--- src/rtl/branch_pkg.sv ---
// Shared types for the branch resolve controller: FSM states, predictor update record, ROB age helper.
package branch_pkg;

    localparam int BR_ADDR_W    = 32;
    localparam int BR_ROB_W_MAX = 8;

    typedef enum logic [1:0] {
        IDLE,
        REDIRECT,
        RECOVER
    } brc_state_e;

    typedef struct packed {
        logic [BR_ADDR_W-1:0] pc;
        logic [BR_ADDR_W-1:0] target;
        logic                 taken;
        logic                 is_jump;
    } br_update_t;

    // Distance from the ROB head, modulo the ROB depth; smaller means older.
    function automatic logic [BR_ROB_W_MAX-1:0] rob_age(
        input logic [BR_ROB_W_MAX-1:0] idx,
        input logic [BR_ROB_W_MAX-1:0] head,
        input int unsigned             width
    );
        logic [BR_ROB_W_MAX-1:0] mask;
        mask = BR_ROB_W_MAX'((1 << width) - 1);
        return (idx - head) & mask;
    endfunction

endpackage

--- src/rtl/branch_update_fifo.sv ---
// Predictor-update FIFO: power-of-2 depth, valid/ready head, registered occupancy count.
module branch_update_fifo
    import branch_pkg::*;
#(
    parameter int DEPTH = 4,
    parameter int CNT_W = $clog2(DEPTH) + 1
) (
    input  logic             clk,
    input  logic             rst,
    input  logic             push,
    input  br_update_t       push_data,
    output logic             out_valid,
    input  logic             out_ready,
    output br_update_t       out_data,
    output logic [CNT_W-1:0] count
);

    localparam int PTR_W = $clog2(DEPTH);

    br_update_t       mem [DEPTH];
    logic [PTR_W-1:0] wr_ptr;
    logic [PTR_W-1:0] rd_ptr;
    logic             do_push;
    logic             do_pop;

    assign out_valid = (count != '0);
    assign out_data  = mem[rd_ptr];
    assign do_pop    = out_valid && out_ready;
    assign do_push   = push && (count < CNT_W'(DEPTH));

    always_ff @(posedge clk or posedge rst) begin
        if (rst) begin
            wr_ptr <= '0;
            rd_ptr <= '0;
            count  <= '0;
        end else begin
            if (do_push) wr_ptr <= wr_ptr + PTR_W'(1);
            if (do_pop)  rd_ptr <= rd_ptr + PTR_W'(1);
            case ({do_push, do_pop})
                2'b10:   count <= count + CNT_W'(1);
                2'b01:   count <= count - CNT_W'(1);
                default: count <= count;
            endcase
        end
    end

    // Payload storage carries no reset; validity comes from count.
    always_ff @(posedge clk) begin
        if (do_push) mem[wr_ptr] <= push_data;
    end

endmodule

--- src/rtl/branch_resolve_ctrl.sv ---
// Branch resolve controller: oldest-mispredict redirect/flush sequencing plus predictor update buffering.
// Optional perf counters are built when BRANCH_STATS_EN is defined.
//   state    | meaning
//   IDLE     | no recovery in progress
//   REDIRECT | redirect to fetch pending handshake
//   RECOVER  | post-flush window, wrong-path results dropped
module branch_resolve_ctrl
    import branch_pkg::*;
#(
    parameter int ADDR_WIDTH     = 32,
    parameter int ROB_IDX_W      = 5,
    parameter int UPD_DEPTH      = 4,
    parameter int RECOVER_CYCLES = 2
) (
    input  logic                  clk,
    input  logic                  rst,
    input  logic                  br_valid,
    output logic                  br_ready,
    input  logic [ROB_IDX_W-1:0]  br_rob_idx,
    input  logic [ADDR_WIDTH-1:0] br_pc,
    input  logic                  br_mispredict,
    input  logic                  br_actual_taken,
    input  logic [ADDR_WIDTH-1:0] br_actual_target,
    input  logic                  br_is_jump,
    input  logic [ROB_IDX_W-1:0]  rob_head_idx,
    output logic                  redirect_valid,
    input  logic                  redirect_ready,
    output logic [ADDR_WIDTH-1:0] redirect_pc,
    output logic                  flush_valid,
    output logic [ROB_IDX_W-1:0]  flush_rob_idx,
    output logic                  upd_valid,
    input  logic                  upd_ready,
    output logic [ADDR_WIDTH-1:0] upd_pc,
    output logic [ADDR_WIDTH-1:0] upd_target,
    output logic                  upd_taken,
    output logic                  upd_is_jump,
    output logic [31:0]           stat_branches,
    output logic [31:0]           stat_mispredicts
);

    localparam int CNT_W = $clog2(UPD_DEPTH) + 1;
    localparam int RC_W  = $clog2(RECOVER_CYCLES + 1);

    brc_state_e              state_q, state_d;
    logic [ROB_IDX_W-1:0]    pend_idx_q, pend_idx_d;
    logic [ADDR_WIDTH-1:0]   pend_pc_q, pend_pc_d;
    logic [ROB_IDX_W-1:0]    flush_idx_q, flush_idx_d;
    logic                    flush_q, flush_d;
    logic [RC_W-1:0]         rec_cnt_q, rec_cnt_d;
    logic [CNT_W-1:0]        fifo_count;
    br_update_t              upd_in, upd_head;
    logic                    accept, drop, keep, take_mp, handshake;
    logic [BR_ROB_W_MAX-1:0] age_br, age_pend, age_flush;

    assign br_ready  = (fifo_count < CNT_W'(UPD_DEPTH));
    assign accept    = br_valid && br_ready;

    assign age_br    = rob_age(BR_ROB_W_MAX'(br_rob_idx),  BR_ROB_W_MAX'(rob_head_idx), ROB_IDX_W);
    assign age_pend  = rob_age(BR_ROB_W_MAX'(pend_idx_q),  BR_ROB_W_MAX'(rob_head_idx), ROB_IDX_W);
    assign age_flush = rob_age(BR_ROB_W_MAX'(flush_idx_q), BR_ROB_W_MAX'(rob_head_idx), ROB_IDX_W);

    // Anything not strictly older than the branch being recovered is on the wrong path.
    assign drop    = ((state_q != IDLE) && (age_br >= age_pend)) ||
                     ((state_q == RECOVER) && (age_br >= age_flush));
    assign keep    = accept && !drop;
    assign take_mp = keep && br_mispredict;

    assign redirect_valid = (state_q == REDIRECT);
    assign redirect_pc    = redirect_valid ? pend_pc_q : '0;
    assign handshake      = redirect_valid && redirect_ready;
    assign flush_valid    = flush_q;
    assign flush_rob_idx  = flush_idx_q;

    assign upd_in.pc      = BR_ADDR_W'(br_pc);
    assign upd_in.target  = BR_ADDR_W'(br_actual_target);
    assign upd_in.taken   = br_actual_taken;
    assign upd_in.is_jump = br_is_jump;

    branch_update_fifo #(
        .DEPTH (UPD_DEPTH),
        .CNT_W (CNT_W)
    ) u_fifo (
        .clk       (clk),
        .rst       (rst),
        .push      (keep),
        .push_data (upd_in),
        .out_valid (upd_valid),
        .out_ready (upd_ready),
        .out_data  (upd_head),
        .count     (fifo_count)
    );

    assign upd_pc      = ADDR_WIDTH'(upd_head.pc);
    assign upd_target  = ADDR_WIDTH'(upd_head.target);
    assign upd_taken   = upd_head.taken;
    assign upd_is_jump = upd_head.is_jump;

    always_comb begin
        state_d     = state_q;
        pend_idx_d  = pend_idx_q;
        pend_pc_d   = pend_pc_q;
        flush_idx_d = flush_idx_q;
        flush_d     = 1'b0;
        rec_cnt_d   = rec_cnt_q;
        case (state_q)
            IDLE: ;
            REDIRECT: begin
                if (handshake) begin
                    flush_d     = 1'b1;
                    flush_idx_d = pend_idx_q;
                    rec_cnt_d   = RC_W'(RECOVER_CYCLES);
                    state_d     = RECOVER;
                end
            end
            RECOVER: begin
                rec_cnt_d = rec_cnt_q - RC_W'(1);
                if (rec_cnt_q == RC_W'(1)) state_d = IDLE;
            end
            default: state_d = IDLE;
        endcase
        // A surviving mispredict is by construction older than any pending one, so it always wins.
        if (take_mp) begin
            pend_idx_d = br_rob_idx;
            pend_pc_d  = br_actual_target;
            state_d    = REDIRECT;
        end
    end

    always_ff @(posedge clk or posedge rst) begin
        if (rst) begin
            state_q     <= IDLE;
            pend_idx_q  <= '0;
            pend_pc_q   <= '0;
            flush_idx_q <= '0;
            flush_q     <= 1'b0;
            rec_cnt_q   <= '0;
        end else begin
            state_q     <= state_d;
            pend_idx_q  <= pend_idx_d;
            pend_pc_q   <= pend_pc_d;
            flush_idx_q <= flush_idx_d;
            flush_q     <= flush_d;
            rec_cnt_q   <= rec_cnt_d;
        end
    end

`ifdef BRANCH_STATS_EN
    logic [31:0] stat_br_q;
    logic [31:0] stat_mp_q;

    always_ff @(posedge clk or posedge rst) begin
        if (rst) begin
            stat_br_q <= '0;
            stat_mp_q <= '0;
        end else begin
            if (keep)    stat_br_q <= stat_br_q + 32'd1;
            if (take_mp) stat_mp_q <= stat_mp_q + 32'd1;
        end
    end

    assign stat_branches    = stat_br_q;
    assign stat_mispredicts = stat_mp_q;
`else
    assign stat_branches    = '0;
    assign stat_mispredicts = '0;
`endif

endmodule

--- config.mk ---
export PLATFORM = asap7
export DESIGN_NAME = branch_resolve_ctrl
export DESIGN_NICKNAME = d
export VERILOG_FILES = /design/src/rtl/branch_pkg.sv /design/src/rtl/branch_update_fifo.sv /design/src/rtl/branch_resolve_ctrl.sv
export SDC_FILE = /design/constraint.sdc
export NUM_CORES = 1
export LEC_CHECK = 0
export BUFFER_PORTS_ARGS = -buffer_cell BUFx3_ASAP7_75t_R
export CAP_MARGIN = 15
export CORE_MARGIN = 1
export CORE_UTILIZATION = 60
export CORNER = TC
export DETAILED_ROUTE_END_ITERATION = 8
export GPL_ROUTABILITY_DRIVEN = 0
export PLACE_DENSITY_LB_ADDON = 0.12
export SETUP_SLACK_MARGIN = 10.0
export SYNTH_ARGS = -nofsm -noshare
export SYNTH_HDL_FRONTEND = slang
export SYNTH_HIERARCHICAL = 1
export SYNTH_MINIMUM_KEEP_SIZE = 0
export SYNTH_SLANG_ARGS = --single-unit
--- constraint.sdc ---
# times in ps, capacitances in fF
create_clock -name clk -period 1710 [get_ports clk]
set_clock_uncertainty 10 [all_clocks]
set_input_delay 256.5 -clock clk [delete_from_list [all_inputs] [get_ports clk]]
set_output_delay 256.5 -clock clk [all_outputs]
set_load 0.5 [all_outputs]
==> summary.md, run 1 <==
| Metric | Value |
|---|---|
| Initial DRC count | `273` |
| Crit. End Element | `flop` |
| Hold Startpoint | `pend_pc_q[28]$_DFFE_PP0P_` |
| Hold-fix buffers, CTS | `0` |
| H-tree Lvls | `2` |
| Xor/xnor share of the synthesized area | `0.0108` |
| Critical path class | `primary input to flop` |
| Peak supply drop | `0.00124 V` |
| Routed Wire Length | `4350 µm` |
| Area of the die | `460 µm²` |
| Vias per inst | `7.11` |
| Main combinational cell family by area after synthesis | `compound AO/OA/AOI/OAI gates` |
| Nets | `1982` |
| Placement-stage worst setup slack | `786 ps` |
| Max Buffers Root-to-Sink | `3` |
| Multi-input gate area | `105 µm²` |
| Post-Route Setup TNS | `0 ps` |
| Warnings, synthesis | `33` |
| Core region area | `372 µm²` |
| Vias in the first global route | `13600` |
| Clk pin slew, worst setup/hold paths | `16 ps` |
| Most common cell after layout, fill and taps aside | `AO21x1` |
| Compound-Gate Fraction of Synth Area | `0.242` |
| Worst hold path type | `flop to flop` |
| Worst r2r src | `pend_idx_q[0]$_DFFE_PP0P_` |
| Fmax | `1160 MHz` |
| Setup ws final | `851 ps` |
| FILL cells | `1987` |
| Simple-gate share of the synthesized area | `0.202` |
| Final hold viol count | `0` |
| Clock Sink Count | `318` |
| Register Area | `97.5 µm²` |
| Area of placed instances | `235 µm²` |
| Adder-cell share of the synthesized area | `0.00764` |
| Fin Hold WS | `49.8 ps` |
| WP data required | `1788 ps` |
| DP HPWL | `2700 µm` |
| Number of routed nets with antenna violations | `0` |
| Residual DRC | `0` |
| Pin count of the biggest net entering global routing | `134` |
| Cells after Synth | `1737` |
| Hold Crit Depth | `1` |
| Grt ovf | `0` |
| Synth Register Bits | `318` |
| Pwr dens | `4290 mW/mm²` |
| Outcome | `completed` |
| MaxCap Viol Count | `0` |
| DR WL/cell | `2.10 µm` |
| Die Y | `21.5 µm` |
| Share of layout cells above drive strength 1 | `0.252` |
| Final setup viols | `0` |
| Row count | `71` |
| Crit path DAT | `937 ps` |
| Final Cycle Share | `0.502` |
| Die X | `21.5 µm` |
| Inserted Clock Buffers | `39` |
| Total GRT Usage | `0.112` |
| Leak | `202 nW` |
| Area grow syn2layout | `7.82%` |
| First-pass iteration count of the detailed router | `4` |
| Post-cts resize count | `0` |
| Top_reg_cell synth | `DFFHQNx1` |
| Setup Buffers After CTS | `0` |
| # diodes | `0` |
| Minimum clock period | `859 ps` |
| Crit path from | `br_rob_idx[0]` |
| Final Max Tran Viols | `0` |
| DR vias | `14700` |
| Avg Cell Area, Syn | `0.131 µm²` |
| Number of port buffers | `188` |
| Unrepaired setup endpoints after global routing | `no` |
| Global-route wire length before repair | `6820 µm` |
| Io pins | `253` |
| Async set or reset register ratio after synthesis | `0.170` |
| Root Buffer | `BUFx4` |
| Critical path fanouts, max | `132` |
| Worst slew margin | `0.0425` |
| Tot Pwr | `1.05 mW` |
| Netlist cell types | `45` |
| CTS tree | `built` |
| Initial core utilization | `0.611` |
| Seq/Total Area, Yosys | `0.429` |
| Most frequent cells in the layout | `AO21x1, NOR2x1, DFFHQNx1` |
| CP startpoint kind | `primary input` |
| Worst R2R Path Depth | `12` |
| Clk Latency, worst-skew pair | `100 ps` |
| Final instance area | `245 µm²` |
| Slew @ Worst Pin | `306 ps` |
| Cell Area, Synth | `227 µm²` |
==> where the power goes <==
group	total, mW	leakage [nW]	internal [mW]	switching, mW
clock network	0.177	12.1	0.0974	0.0796
registers	0.428	67.8	0.362	0.0659
logic	0.446	122	0.257	0.189
==> synthesized netlist by cell type, types with 2 or more instances <==
cell | n | area, µm²
AO21x1 | 317 | 27.7
NOR2x1 | 301 | 26.3
DFFHQNx1 | 264 | 77.0
INVx1 | 134 | 5.86
BUFx2 | 111 | 8.09
NAND2x1 | 83 | 7.26
OAI21x1 | 70 | 8.16
OA211x2 | 69 | 8.05
OR2x2 | 66 | 5.77
DFFASRHQNx1 | 54 | 20.5
BUFx3 | 53 | 4.64
AOI21x1 | 39 | 4.55
AND4x1 | 35 | 3.57
AO21x2 | 20 | 2.04
OA21x2 | 15 | 1.53
BUFx12f | 14 | 3.67
BUFx6f | 12 | 1.75
XNOR2x2 | 8 | 1.28
AND4x2 | 7 | 0.816
MAJx2 | 7 | 0.919
AND2x2 | 6 | 0.525
AO221x1 | 5 | 0.729
AND3x1 | 4 | 0.350
BUFx4f | 4 | 0.467
FAx1 | 4 | 0.816
OR3x1 | 4 | 0.350
XOR2x2 | 4 | 0.642
AO221x2 | 3 | 0.481
XNOR2x1 | 3 | 0.525
AOI22x1 | 2 | 0.292
INVx2 | 2 | 0.117
NAND3x1 | 2 | 0.321
OA31x2 | 2 | 0.437
TIEHIx1 | 2 | 0.0875
==> state kept, by name, summed over array words and instances (netlist names) <==
signal	count
u_fifo/count	3
pend_idx_q	5
u_fifo/mem	264
flush_valid	1
state_q	2
pend_pc_q	32
flush_rob_idx	5
u_fifo/rd_ptr	2
rec_cnt_q	2
u_fifo/wr_ptr	2
==> critical path: stages <==
cell	delay (ps)
BUFx3	21
INVx1	14
AND2x2	24
FAx1	104
AO22x1	47
OA211x2	38
OAI21x1	15
MAJx2	24
AO32x2	89
AND2x2	54
AND4x1	37
BUFx6f	68
NOR2x1	36
AO21x1	30
==> metrics by stage <==
step                utilization  std cells
detailed placement        0.634       1997
global placement          0.634       1997
global route              0.659       2067
floorplan                     -       1852
CTS                       0.659       2067
finish                    0.659       2067
==> layer usage <==
layer | global-route usage | vias up | wire [µm]
M7 | 0 | - | 0
M6 | 0 | 0 | 0
M5 | 0.0274 | 0 | 154
M4 | 0.0382 | 169 | 440
M3 | 0.215 | 819 | 1990
M2 | 0.272 | 7876 | 1770
M1 | - | 5839 | -
==> worst paths after layout <==
| path | endpoint | slack [ps] |
|---|---|---|
| min | pend_pc_q[28]$_DFFE_PP0P_ | 50 |
| min reg2reg | pend_pc_q[28]$_DFFE_PP0P_ | 50 |
| max in group asynchronous | pend_pc_q[29]$_DFFE_PP0P_ | 1442 |
| max | u_fifo/mem[0][47]$_DFFE_PP_ | 851 |
| max reg2reg | u_fifo/mem[0][47]$_DFFE_PP_ | 994 |
| min in group asynchronous | u_fifo/wr_ptr[0]$_DFFE_PP0P_ | 158 |
==> area by class of cell <==
class	instances	area share
tap	142	0.0169
sequential	318	0.398
tie	118	0.0211
timing repair buffer	197	0.0723
clock buffer	65	0.0370
multi-input combinational	1085	0.428
inverter	137	0.0251
clock inverter	5	0.00161
==> logic make-up (layout without fill, tap and decap cells) <==
logic type / count (synthesis) / after routing
compound gates: 548 / 548
simple gates: 511 / 511
buf+inv: 331 / 404
flops: 318 / 318
xor+xnor: 15 / 15
fa+ha+maj: 11 / 11
other cells: 3 / 118
(Power assumes the default switching activity.)
==> run 2, diff against run 1 <==
--- a/config.mk
+++ b/config.mk
@@ -8,7 +8,7 @@
 export BUFFER_PORTS_ARGS = -buffer_cell BUFx3_ASAP7_75t_R
 export CAP_MARGIN = 15
 export CORE_MARGIN = 1
-export CORE_UTILIZATION = 60
+export CORE_UTILIZATION = 53
 export CORNER = TC
 export DETAILED_ROUTE_END_ITERATION = 8
 export GPL_ROUTABILITY_DRIVEN = 0
==> constraint.sdc (replaced) <==
# times in ps, capacitances in fF
create_clock -name clk -period 715 [get_ports clk]
set_clock_uncertainty 10 [all_clocks]
set_input_delay 107.25 -clock clk [delete_from_list [all_inputs] [get_ports clk]]
set_output_delay 107.25 -clock clk [all_outputs]
set_load 0.5 [all_outputs]
==> run 2 against run 1 <==
The flow now finishes with violations (slew limit). Sequential share of layout area is 0.33 points lower. Worst setup slack lost 820 ps. Hold slack lost 37 ps. Final cell count up 1.0%. Count of clock-buffer cells in the layout grew 6. Core utilization decreased by 7.6 points. Die area is 12% higher. Critical endpoint is now upd_target[14]. Largest power group unchanged.
==> summary.md, run 2 (synthesized netlist as in run 1, its figures left out) <==
| Metric | Value |
|---|---|
| # diodes | `0` |
| Minimum clock period | `680 ps` |
| Final setup viols | `0` |
| Peak supply drop | `0.00389 V` |
| Worst r2r src | `flush_rob_idx[0]$_DFFE_PP0P_` |
| Critical-path cell list | `BUFx10, NAND2x1, OA211x2, AO21x1, BUFx3` |
| Largest registers | `u_fifo/mem x264, pend_pc_q x32` |
| Pwr dens | `10300 mW/mm²` |
| Share of layout cells above drive strength 1 | `0.257` |
| DR vias | `14600` |
| Slew @ Worst Pin | `581 ps` |
| Core region area | `423 µm²` |
| Total GRT Usage | `0.103` |
| Number of port buffers | `188` |
| Final instance area | `247 µm²` |
| WP data required | `598 ps` |
| Final Cycle Share | `0.952` |
| Leak | `206 nW` |
| Unrepaired setup endpoints after global routing | `no` |
| Crit path DAT | `563 ps` |
| Routed Wire Length | `4460 µm` |
| Post-route core utilization | `0.583` |
| CP startpoint kind | `flop` |
| MaxCap Viol Count | `0` |
| Reg-to-reg slack, setup | `153 ps` |
| Area of the die | `515 µm²` |
| Inserted Clock Buffers | `40` |
| Most common cell after layout, fill and taps aside | `AO21x1` |
| Io pins | `253` |
| Vias in the first global route | `13800` |
| Outcome | `complete, but fails checks` |
| First-pass iteration count of the detailed router | `3` |
| Hold-fix buffers, CTS | `0` |
| Global-route wire length before repair | `6940 µm` |
| Post-cts resize count | `0` |
| Most frequent cells in the layout | `AO21x1, NOR2x1, DFFHQNx1` |
| CTS tree | `built` |
| H-tree Lvls | `2` |
| Reg with most FFs | `u_fifo/mem` |
| Tot Pwr | `2.54 mW` |
| FILL cells | `2309` |
| Area grow syn2layout | `8.71%` |
| Nets | `1993` |
| Max Buffers Root-to-Sink | `3` |
| DR WL/cell | `2.14 µm` |
| Critical-path top delay cell | `NAND2x1` |
| Post-Route Setup TNS | `0 ps` |
| Final Max Tran Viols | `113` |
| Crit. End Element | `primary output` |
| Clk pin slew, worst setup/hold paths | `16 ps` |
| Clock Sink Count | `318` |
| Max reg flops | `264` |
| Vias per inst | `7.00` |
| Setup Buffers After CTS | `0` |
| Final hold viol count | `0` |
| Die Y | `22.7 µm` |
| Critical path fanouts, max | `199` |
| CP max stage delay | `78 ps` |
| Clk Latency, worst-skew pair | `98 ps` |
| DP HPWL | `2860 µm` |
| Row count | `76` |
| Worst reg2reg endpoint | `u_fifo/mem[2][36]$_DFFE_PP_` |
| Worst slew margin | `-0.817` |
| Pin count of the biggest net entering global routing | `200` |
| Worst R2R Path Depth | `13` |
| Initial DRC count | `364` |
| Fmax | `1470 MHz` |
| Initial core utilization | `0.537` |
| Root Buffer | `BUFx4` |
| Grt ovf | `0` |
| Fin Hold WS | `12.6 ps` |
| Residual DRC | `0` |
| CP Buf/Inv Count | `2` |
| Top Family by Delay on Critical Path | `simple AND/OR/NAND/NOR gates` |
| Number of routed nets with antenna violations | `0` |
| Worst hold path type | `primary input to async pin` |
| Failing checks | `slew limit` |
| Die X | `22.7 µm` |
| Critical path class | `flop to primary output` |
| Area of placed instances | `237 µm²` |
[run 2: cell types whose count changed in the layout (fill, tap and decap cells not counted)]
cell	before	now
BUFx2	17	14
BUFx6f	4	7
BUFx10	2	5
BUFx3	191	196
BUFx24	1	0
BUFx8	34	38
INVx5	2	1
BUFx4f	7	13
INVx3	5	1
BUFx4	6	5
[run 2: per-stage QoR]
step	std cells	setup WS (ps)
floorplan	1852	80.8
global placement	2016	81.5
detailed placement	2016	73.0
CTS	2087	163
global route	2088	122
finish	2088	34.5
[run 2: cell type report]
| cell class | instances | area (µm²) | area share |
|---|---|---|---|
| inverter | 137 | 6.14 | 0.0249 |
| tap | 152 | 4.43 | 0.0179 |
| tie | 118 | 5.16 | 0.0209 |
| multi-input combinational | 1085 | 105 | 0.425 |
| timing repair buffer | 207 | 18.9 | 0.0763 |
| sequential | 318 | 97.5 | 0.395 |
| clock buffer | 71 | 10.0 | 0.0406 |
[run 2: worst max path at each step]
stage	depth (start not counted)	end	startpoint
5_1_grt	12	u_fifo/mem[2][36]$_DFFE_PP_	pend_idx_q[0]$_DFFE_PP0P_
3_5_place_dp	14	u_fifo/mem[3][52]$_DFFE_PP_	br_rob_idx[0]
3_3_place_gp	14	u_fifo/mem[3][47]$_DFFE_PP_	br_rob_idx[0]
4_1_cts	13	u_fifo/mem[3][52]$_DFFE_PP_	flush_rob_idx[0]$_DFFE_PP0P_
6_report	5	upd_target[14]	u_fifo/rd_ptr[0]$_DFFE_PP0P_
2_1_floorplan	17	u_fifo/mem[1][61]$_DFFE_PP_	br_rob_idx[0]
[run 2: per-layer routing]
metal  part of all wire  up-vias  routed length (µm)  global-route usage
M1                    -     5863                   -                   -
M2                 0.41     7913                1820               0.240
M3                 0.47      663                2090               0.203
M4                0.083      182                 369              0.0352
M5                0.041        0                 183              0.0274
M6                    0        0                   0                   0
M7                    0        -                   0                   0
[run 2: report_power, final]
part / switching, mW / leakage (nW) / internal [mW]
clock network: 0.188 / 12.9 / 0.253
registers: 0.157 / 67.8 / 0.866
logic: 0.452 / 125 / 0.627
==> run 3, diff against run 2 <==
--- a/config.mk
+++ b/config.mk
@@ -8,14 +8,13 @@
 export BUFFER_PORTS_ARGS = -buffer_cell BUFx3_ASAP7_75t_R
 export CAP_MARGIN = 15
 export CORE_MARGIN = 1
-export CORE_UTILIZATION = 53
+export CORE_UTILIZATION = 52
 export CORNER = TC
+export CTS_CLUSTER_DIAMETER = 8
 export DETAILED_ROUTE_END_ITERATION = 8
 export GPL_ROUTABILITY_DRIVEN = 0
 export PLACE_DENSITY_LB_ADDON = 0.12
 export SETUP_SLACK_MARGIN = 10.0
 export SYNTH_ARGS = -nofsm -noshare
 export SYNTH_HDL_FRONTEND = slang
-export SYNTH_HIERARCHICAL = 1
-export SYNTH_MINIMUM_KEEP_SIZE = 0
 export SYNTH_SLANG_ARGS = --single-unit
==> run 3 against run 2 <==
The run still ends with slew limit unresolved. Register-to-register slack worse by 48 ps. Worst setup slack better by 71 ps. Routed wire length down 5.4%. Combinational power up 44%. Hold slack better by 8.4 ps. Core utilization down 0.76 points. Clock power down 6.3%. Count of clock-buffer cells in the layout down 7. Critical path depth up 9. Final cell count down 3.2%. Global-route usage down 0.43 points. Synthesized area down 1.6%. Critical path type is now flop to flop. Largest cell class unchanged. Highest routed layer unchanged.
==> summary.md, run 3 <==
| Metric | Value |
|---|---|
| Warnings, synthesis | `1` |
| Crit path DAT | `684 ps` |
| Routed Wire Length | `4220 µm` |
| CP max stage delay | `73 ps` |
| Area grow syn2layout | `9.35%` |
| Main combinational cell family by area after synthesis | `compound AO/OA/AOI/OAI gates` |
| Setup Buffers After CTS | `0` |
| DR vias | `14400` |
| Critical-path top delay cell | `DFFASRHQNx1` |
| Most area-hungry cell type in the Yosys netlist | `DFFHQNx1` |
| Final Max Tran Viols | `37` |
| Most common cell after layout, fill and taps aside | `NAND2x1` |
| Post-Route Setup TNS | `0 ps` |
| Pin count of the biggest net entering global routing | `200` |
| Initial DRC count | `219` |
| Max Buffers Root-to-Sink | `3` |
| Crit. End Element | `flop` |
| Residual DRC | `0` |
| Unrepaired setup endpoints after global routing | `no` |
| Die Y | `22.7 µm` |
| Slew @ Worst Pin | `353 ps` |
| Top Family by Delay on Critical Path | `simple AND/OR/NAND/NOR gates` |
| DR WL/cell | `2.09 µm` |
| Row count | `76` |
| Post-cts resize count | `0` |
| Area of the die | `517 µm²` |
| Global-route wire length before repair | `6670 µm` |
| First-pass iteration count of the detailed router | `4` |
| Critical path fanouts, max | `102` |
| DP HPWL | `2580 µm` |
| Worst slew margin | `-0.102` |
| Placement-stage worst setup slack | `95.8 ps` |
| Simple-gate share of the synthesized area | `0.201` |
| Clk pin slew, worst setup/hold paths | `16 ps` |
| Vias in the first global route | `13200` |
| Critical path class | `flop to flop` |
| Seq/Total Area, Yosys | `0.436` |
| Reg-to-reg slack, setup | `106 ps` |
| CP startpoint kind | `flop` |
| Reg with most FFs | `u_fifo.mem` |
| Nets | `1931` |
| Cell Area, Synth | `223 µm²` |
| Final Cycle Share | `0.852` |
| Netlist cell types | `36` |
| Worst hold path type | `primary input to flop` |
| Synth Register Bits | `318` |
| Cells after Synth | `1666` |
| Grt ovf | `0` |
| Final setup viols | `0` |
| CTS tree | `built` |
| Top_reg_cell synth | `DFFHQNx1` |
| # diodes | `0` |
| Peak supply drop | `0.00462 V` |
| Max reg flops | `264` |
| Largest registers | `u_fifo.mem x264, pend_pc_q x32` |
| Compound-Gate Fraction of Synth Area | `0.248` |
| Number of port buffers | `188` |
| Initial core utilization | `0.527` |
| Critical-path cell list | `AND2x2, MAJx2, MAJx2, INVx1, FAx1, XNOR2x2, XNOR2x2, AO21x1, OA211x2, AO211x2, OR5x1, BUFx24, NAND2x1, OA21x2` |
| Total GRT Usage | `0.0987` |
| Outcome | `complete, but fails checks` |
| Async set or reset register ratio after synthesis | `0.170` |
| Synth top area share | `0.344` |
| Count leader, synth | `NAND2x1` |
| Minimum clock period | `609 ps` |
| Pwr dens | `12900 mW/mm²` |
| Core region area | `424 µm²` |
| Number of routed nets with antenna violations | `0` |
| Avg Cell Area, Syn | `0.134 µm²` |
| Root Buffer | `BUFx4` |
| Area of placed instances | `235 µm²` |
| Vias per inst | `7.11` |
| Failing checks | `slew limit` |
| WP data required | `789 ps` |
| MaxCap Viol Count | `0` |
| Inserted Clock Buffers | `39` |
| Setup ws final | `106 ps` |
| Clock Sink Count | `318` |
| H-tree Lvls | `2` |
| Tot Pwr | `3.15 mW` |
| Adder-cell share of the synthesized area | `0.00926` |
| Clk Latency, worst-skew pair | `100 ps` |
| Leak | `196 nW` |
| Xor/xnor share of the synthesized area | `0.0129` |
| Synth cell count leaders | `NAND2x1, OA21x2, DFFHQNx1, BUFx2, INVx1` |
| Fmax | `1640 MHz` |
| Io pins | `253` |
| CP Buf/Inv Count | `2` |
| Share of layout cells above drive strength 1 | `0.404` |
| Final instance area | `244 µm²` |
| Die X | `22.7 µm` |
| Main area contributors after synthesis | `DFFHQNx1, NAND2x1, OA21x2` |
| Final hold viol count | `0` |
| Most frequent cells in the layout | `NAND2x1, OA21x2, DFFHQNx1` |
run 3: cell types whose count changed after synthesis, moves of 7 or more:
cell	delta
AOI21x1	-38
AO21x2	-20
AND4x1	-35
AND4x2	-7
INVx1	-41
BUFx2	+7
AO21x1	-245
NAND2x1	+298
OA21x2	+296
NOR2x1	-268
run 3: worst paths after layout:
kind	end	cells after the start	start
worst min-delay path	pend_idx_q[4]$_DFFE_PP0P_	2	br_rob_idx[4]
max in group asynchronous	pend_pc_q[26]$_DFFE_PP0P_	3	rst
min in group asynchronous	flush_valid$_DFF_PP0_	3	rst
worst max register to register	u_fifo.mem[2][38]$_DFFE_PP_	14	flush_rob_idx[0]$_DFFE_PP0P_
worst max-delay path	u_fifo.mem[2][38]$_DFFE_PP_	14	flush_rob_idx[0]$_DFFE_PP0P_
worst min register to register	u_fifo.mem[1][59]$_DFFE_PP_	2	u_fifo.mem[1][59]$_DFFE_PP_
run 3: stage by stage:
stage,hold slack [ps],utilization,cells
6_report,21.0,0.576,2021
5_1_grt,10.0,0.576,2021
4_1_cts,0.874,0.576,2020
3_5_place_dp,54.0,0.554,1954
3_3_place_gp,54.1,0.554,1954
2_1_floorplan,52.6,-,1782
run 3: repair_timing:
action                                  4_1_cts  5_1_grt
endpoints found under the setup margin        0        0
hold buffers                                  0        1
hold endpoints to repair                      0        1
run 3: where the power goes:
| group | leakage [nW] | internal, mW | total [mW] | switching [mW] |
|---|---|---|---|---|
| combinational | 115 | 0.891 | 1.55 | 0.663 |
| sequential | 69.9 | 0.990 | 1.19 | 0.195 |
| clock | 11.7 | 0.229 | 0.413 | 0.184 |
| total | 196 | 2.11 | 3.15 | 1.04 |
run 3: kinds of logic after synthesis:
| logic type | Yosys count |
|---|---|
| AO/OA/AOI/OAI | 530 |
| XOR/XNOR | 18 |
| adder cells (fa/ha/maj) | 13 |
| buffers and inverters | 277 |
| flip-flops | 318 |
| other | 2 |
| AND/OR/NAND/NOR | 508 |
run 3: cell type report:
| type | count | area, µm² |
|---|---|---|
| well taps | 152 | 4.43 |
| tie cells | 118 | 5.16 |
| flip-flops and latches | 318 | 97.5 |
| inverters | 94 | 4.20 |
| clock inverters | 2 | 0.146 |
| multi-input cells | 1069 | 105 |
| repair buffers | 204 | 18.8 |
| fillers | 2174 | 180 |
| clock buffers | 64 | 8.97 |
run 3: worst register-to-register path: stages (launching register included):
cell	delay (ps)
DFFASRHQNx1	73
AND2x2	33
MAJx2	29
MAJx2	27
INVx1	12
FAx1	19
XNOR2x2	34
XNOR2x2	36
AO21x1	24
OA211x2	37
AO211x2	34
OR5x1	61
BUFx24	41
NAND2x1	98
OA21x2	27
run 3: metal layers:
metal / vias up / global-route usage / routed length (µm)
M1: 5618 / - / -
M4: 197 / 0.0387 / 433
M3: 715 / 0.187 / 1910
M2: 7848 / 0.235 / 1710
M6: 0 / 0 / 0
M7: - / 0 / 0
M5: 0 / 0.0259 / 167
